$ cat src/rtl/la_oai_pipe.sv
// Pipelined Or-And-Invert reduction: N groups of M W-bit inputs, per bit
// z = ~&(|group), followed by a STAGES-deep bubble-collapsing valid/ready pipeline.
module la_oai_pipe #(
  parameter int unsigned N      = 2,
  parameter int unsigned M      = 3,
  parameter int unsigned W      = 1,
  parameter int unsigned STAGES = 2,
  parameter              PROP   = "DEFAULT"
) (
  input  logic               clk,
  input  logic               nreset,
  input  logic               in_valid,
  output logic               in_ready,
  input  logic [N*M*W-1:0]   a,
  output logic               z_valid,
  input  logic               z_ready,
  output logic [W-1:0]       z
);

  if (STAGES < 1 || STAGES > 4) begin : g_bad_stages
    $error("la_oai_pipe(%s): STAGES=%0d outside 1..4", PROP, STAGES);
  end

  logic [W-1:0]      oai;
  logic [STAGES-1:0] vld_q, vld_d, adv, up_vld;
  logic [W-1:0]      dat_q  [STAGES];
  logic [W-1:0]      dat_d  [STAGES];
  logic [W-1:0]      up_dat [STAGES];

  always_comb begin
    logic [W-1:0] and_acc;
    logic [W-1:0] or_acc;
    and_acc = '1;
    or_acc  = '0;
    for (int unsigned g = 0; g < N; g++) begin
      or_acc = '0;
      for (int unsigned i = 0; i < M; i++) begin
        or_acc = or_acc | a[((g*M)+i)*W +: W];
      end
      and_acc = and_acc & or_acc;
    end
    oai = ~and_acc;
  end

  // Advance enables ripple back from z_ready; an empty stage always advances,
  // which lets later inputs collapse into bubbles while the output is stalled.
  always_comb begin
    adv[STAGES-1] = !vld_q[STAGES-1] || z_ready;
    for (int unsigned k = STAGES-1; k > 0; k--) begin
      adv[k-1] = !vld_q[k-1] || adv[k];
    end
    up_vld    = STAGES'({vld_q, in_valid});
    up_dat[0] = oai;
    for (int unsigned k = 1; k < STAGES; k++) begin
      up_dat[k] = dat_q[k-1];
    end
    for (int unsigned k = 0; k < STAGES; k++) begin
      vld_d[k] = adv[k] ? up_vld[k] : vld_q[k];
      dat_d[k] = adv[k] ? up_dat[k] : dat_q[k];
    end
  end

  always_ff @(posedge clk or negedge nreset) begin
    if (!nreset) begin
      vld_q <= '0;
      for (int unsigned k = 0; k < STAGES; k++) begin
        dat_q[k] <= '0;
      end
    end else begin
      vld_q <= vld_d;
      for (int unsigned k = 0; k < STAGES; k++) begin
        dat_q[k] <= dat_d[k];
      end
    end
  end

  assign in_ready = adv[0];
  assign z_valid  = vld_q[STAGES-1];
  assign z        = dat_q[STAGES-1];

endmodule

$ cat config.mk
export PLATFORM = ihp-sg13g2
export DESIGN_NAME = la_oai_pipe
export DESIGN_NICKNAME = d
export VERILOG_FILES = /design/src/rtl/la_oai_pipe.sv
export SDC_FILE = /design/constraint.sdc
export NUM_CORES = 1
export LEC_CHECK = 0
export ABC_AREA = 1
export BUFFER_PORTS_ARGS = -buffer_cell sg13g2_buf_2
export CELL_PAD_IN_SITES_DETAIL_PLACEMENT = 1
export CELL_PAD_IN_SITES_GLOBAL_PLACEMENT = 1
export CORE_AREA = 18 18 81 84
export CTS_CLUSTER_SIZE = 7
export DETAILED_ROUTE_END_ITERATION = 7
export DIE_AREA = 0 0 99 102
export GPL_TIMING_DRIVEN = 0
export PLACE_DENSITY = 0.31
export RECOVER_POWER = 100
export SLEW_MARGIN = 20
export SYNTH_ARGS = -nofsm -noshare
export SYNTH_HDL_FRONTEND = slang
export SYNTH_SLANG_ARGS = --single-unit
export TNS_END_PERCENT = 20
$ cat constraint.sdc
create_clock -name clk -period 0.8 [get_ports clk]
set_input_delay 0.04 -clock clk [delete_from_list [all_inputs] [get_ports clk]]
set_output_delay 0.04 -clock clk [all_outputs]
set_load 0.005 [all_outputs]
* Word level (Yosys, flattened, before mapping)
Index checks and enable logic that the tools add are counted.
W data, S select, Z words.
** Cells by class
- Reductions and logical operators :: 4
- Bitwise logic cells :: 6
** Operator list (number)
- $or A1 B1 Y1 :: 4
- $logic_not A1 Y1 :: 2
- $logic_or A1 B1 Y1 :: 2
- $and A1 B1 Y1 :: 1
- $not A1 Y1 :: 1
** Storage, ports and cells
- Flip-flop bits (word level) :: 4
- Output and inout bits :: 3
- Bits of input ports :: 10

* Depth between registers and ports, before layout
- Word-level depth :: 4
- Depth in mapped cells :: 5
- Gate-level depth less buffers :: 5

* Worst setup path before layout
No wires, ideal clock.
- Path kind :: register -> register
- From :: register vld_q[1]
- To :: register dat_q[1] (netlist bit)
- Setup time :: 0.117 ns
- Setup slack :: 0.218 ns
- Stages on the path, launching flop included :: 4
- Data required time :: 0.683 ns
- Path buffers :: 0
- Arrival time :: 0.465 ns
- Cells stage by stage :: dfrbpq_1 nand3_1 nand2b_1 nand2_1
** On the way
- Word-level cells in the longest chain between the ends :: 3
** RTL lines
- start, declared :: line 25 : logic [STAGES-1:0] vld_q, vld_d, adv, up_vld;
- start signal, assigned :: line 70 : vld_q <= vld_d;
- $logic_not A1 Y1 :: line 48 : adv[STAGES-1] = !vld_q[STAGES-1] || z_ready;
- $logic_or A1 B1 Y1 :: line 48
- $logic_or A1 B1 Y1 :: line 50 : adv[k-1] = !vld_q[k-1] || adv[k];
- named net in_ready :: line 13 : output logic in_ready,
- end signal, assigned by index :: line 72 : dat_q[k] <= dat_d[k];
- end, declared :: line 26 : logic [W-1:0] dat_q [STAGES];
The timed path passes the listed nets, and every way through them passes these cells.
A chain may end at the register's enable or synchronous reset.

* Worst setup path in the final report
- From :: register vld_q[1]
- To :: output port in_ready
** On the way
- Word-level cells in the longest chain between the ends :: 3
** RTL lines (line)
- $logic_not A1 Y1 :: 48
- $logic_or A1 B1 Y1 :: 48
- $logic_or A1 B1 Y1 :: 50
- end, declared :: 13
No other way between the ends.

==> flow_summary.ini <==
[cells_and_area]
n_antenna_cell = 0
final_cell_mix = 11 x buf_2, 5 x nand2_1, 4 x nand2b_1, 4 x dfrbpq_1, 4 x buf_1
fin_nets = 46
final_util_pct = 11.36
layout-drive-gt1-share_pct = 35.29
finish.instance_area_um2 = 455.4
final_common_cell = buf_2
syn2layout_area_growth_pct = 39.44
fillers = 324

[route]
drt-initial-drc-count = 1
routed_wl_um = 789
drtAntennaViolNets = 0
vias = 162
drtPass1Iterations = 2
drc = 0
viasPerCell = 4.765
wl_per_cell_um = 23.21

[sta]
tightest_slew_ns = 0.1616
finalCriticalPeriod_ns = 0.6596
setup_viol = 0
slew_headroom_pct = 93.56
skew_ns = 0.001097
finalCritPeriodShare_pct = 82.45
drv_slew = 0
drv_fanout = 0
final_hold_viol_count = 0
fmax_ghz = 1.516
setup_tns_ns = 0
rsz0062_at_grt = false

[placement]
io_buffers = 12
placedInstanceArea_um2 = 435.5
gp_congestion = 0.5318

[hold_path]
hold_end = vld_q[0]$_DFFE_PN0P_
hold_class = in -> reg
worstHoldStart = in_valid
hold_depth = 2

[global_route]
grt_pass1_vias = 214
grt_max_degree = 5
antenna_found_initial = 0
grt_pass1_wl_um = 1267
grt_overflow = 0
track_usage_pct = 1.293

[synthesis]
synth_warnings = 1
seq_area_frac_synth_pct = 60.00
syn_nets = 29
syn_inst = 19
yosys.cell_types.count = 8
syn_area_um2 = 326.6
synth-seq-cells = 4
syn_avg_cell_area_um2 = 17.19

[cts]
cts_tree = built
cts.sinks = 4
cts_root_buffer = buf_2
cts_setup_buffers = 0
cts_max_level = 1
cts_buffer_depth = 2
holdBufCountCts = 0
postCtsResizedCells = 0
cts_buffers = 3
insertion_delay_ns = 0.14
cts.clk_slew.worst_paths_ns = 0.03

[die]
dieHeight_um = 102
nWellTaps = 0
die_area_mm2 = 0.01010
die_w_um = 99
ioPinCount = 13
row_count = 17
initial_core_util_pct = 8.145
coreArea_mm2 = 0.004010

[critical_path]
start_kind = flop
r2r_end = dat_q[1]$_DFFE_PN0P_
reg2reg_from = vld_q[1]$_DFFE_PN0P_
cp.buffers_inverters = 1
crit_chain = nand3_1 -> buf_1
r2r_cells = 3
path_max_fanout = 4
crit_type = reg -> out
worstPathArrival_ns = 0.62
cp-end-kind = primary output
regToRegSetupSlack_ns = 0.16
cp_slowest_cell = dfrbpq_1
cp_top_family = flip-flops
startpoint = vld_q[1]$_DFFE_PN0P_
cp_slowest_stage_delay_ns = 0.19
critPathRequiredTime_ns = 0.76

[pwr]
power.density_mw_per_mm2 = 1024
p_leak_uw = 0.2188
max-vdd-ir-drop_uv = 1485

[outcome]
outcome = completed

[flow_run]
max_cap_violations = 0
## cell families (layout without fill, tap and decap cells)
logic type	count (synthesis)	in the layout	share of synthesized area (%)
buffers and inverters	2	17	5.000
DFF	4	4	60.00
muxes	1	1	5.556
and+or+nand+nor	12	12	29.44
## report_power, final
part / switching (µW) / internal [µW] / total (µW)
clock network: 52.3 / 73.1 / 126
logic: 20.1 / 27.9 / 48.0
registers: 5.46 / 287 / 293
total: 77.9 / 388 / 466
## final cells by class
type	instances	area, µm²	area share, %
Timing Repair Buffer	12	101.6	22.31
Clock buffer	3	27.22	5.976
Inverter	2	16.33	3.586
Sequential cell	4	196.0	43.03
Multi-Input combinational cell	13	114.3	25.10
## Yosys cell counts
| master | number | share of area [%] |
|---|---|---|
| nand2_1 | 5 | 11 |
| dfrbpq_1 | 4 | 60 |
| nand2b_1 | 4 | 11 |
| nor2_1 | 2 | 4.4 |
| inv_1 | 1 | 1.7 |
| inv_4 | 1 | 3.3 |
| mux2_1 | 1 | 5.6 |
| nand3_1 | 1 | 2.8 |
## state kept, by name, summed over array words and instances, names as in the netlist
name   cells
vld_q      2
dat_q      1
z          1
## how the worst max path moves through the flow
stage	cells past startpoint	slack [ns]	to
floorplan	3	0.22	dat_q[1]$_DFFE_PN0P_
global placement	3	0.15	dat_q[1]$_DFFE_PN0P_
detailed placement	3	0.16	dat_q[1]$_DFFE_PN0P_
CTS	2	0.11	in_ready
global route	2	0.08	in_ready
finish	2	0.14	in_ready
## metal layers
layer,up-vias,global-route usage [%],wire (µm)
Metal1,92,-,-
Metal2,70,2.163,252
Metal4,0,0,0
Metal5,-,0,0
Metal3,0,2.899,537
## per-stage QoR
| stage | total power, µW | hold WS, ns | worst slack [ns] | instances |
|---|---|---|---|---|
| final | 466.4 | 0.06329 | 0.1404 | 34 |
| after CTS | 476.6 | 0.06316 | 0.1084 | 34 |
| after detailed placement | 347.8 | 0.2083 | 0.1551 | 31 |
| after global routing | 487.3 | 0.06999 | 0.07789 | 34 |
| after floorplan | 314.8 | 0.1368 | 0.2182 | 19 |
| after global placement | 347.6 | 0.2036 | 0.1487 | 31 |
Note: power is estimated with default switching activity, not from simulation.
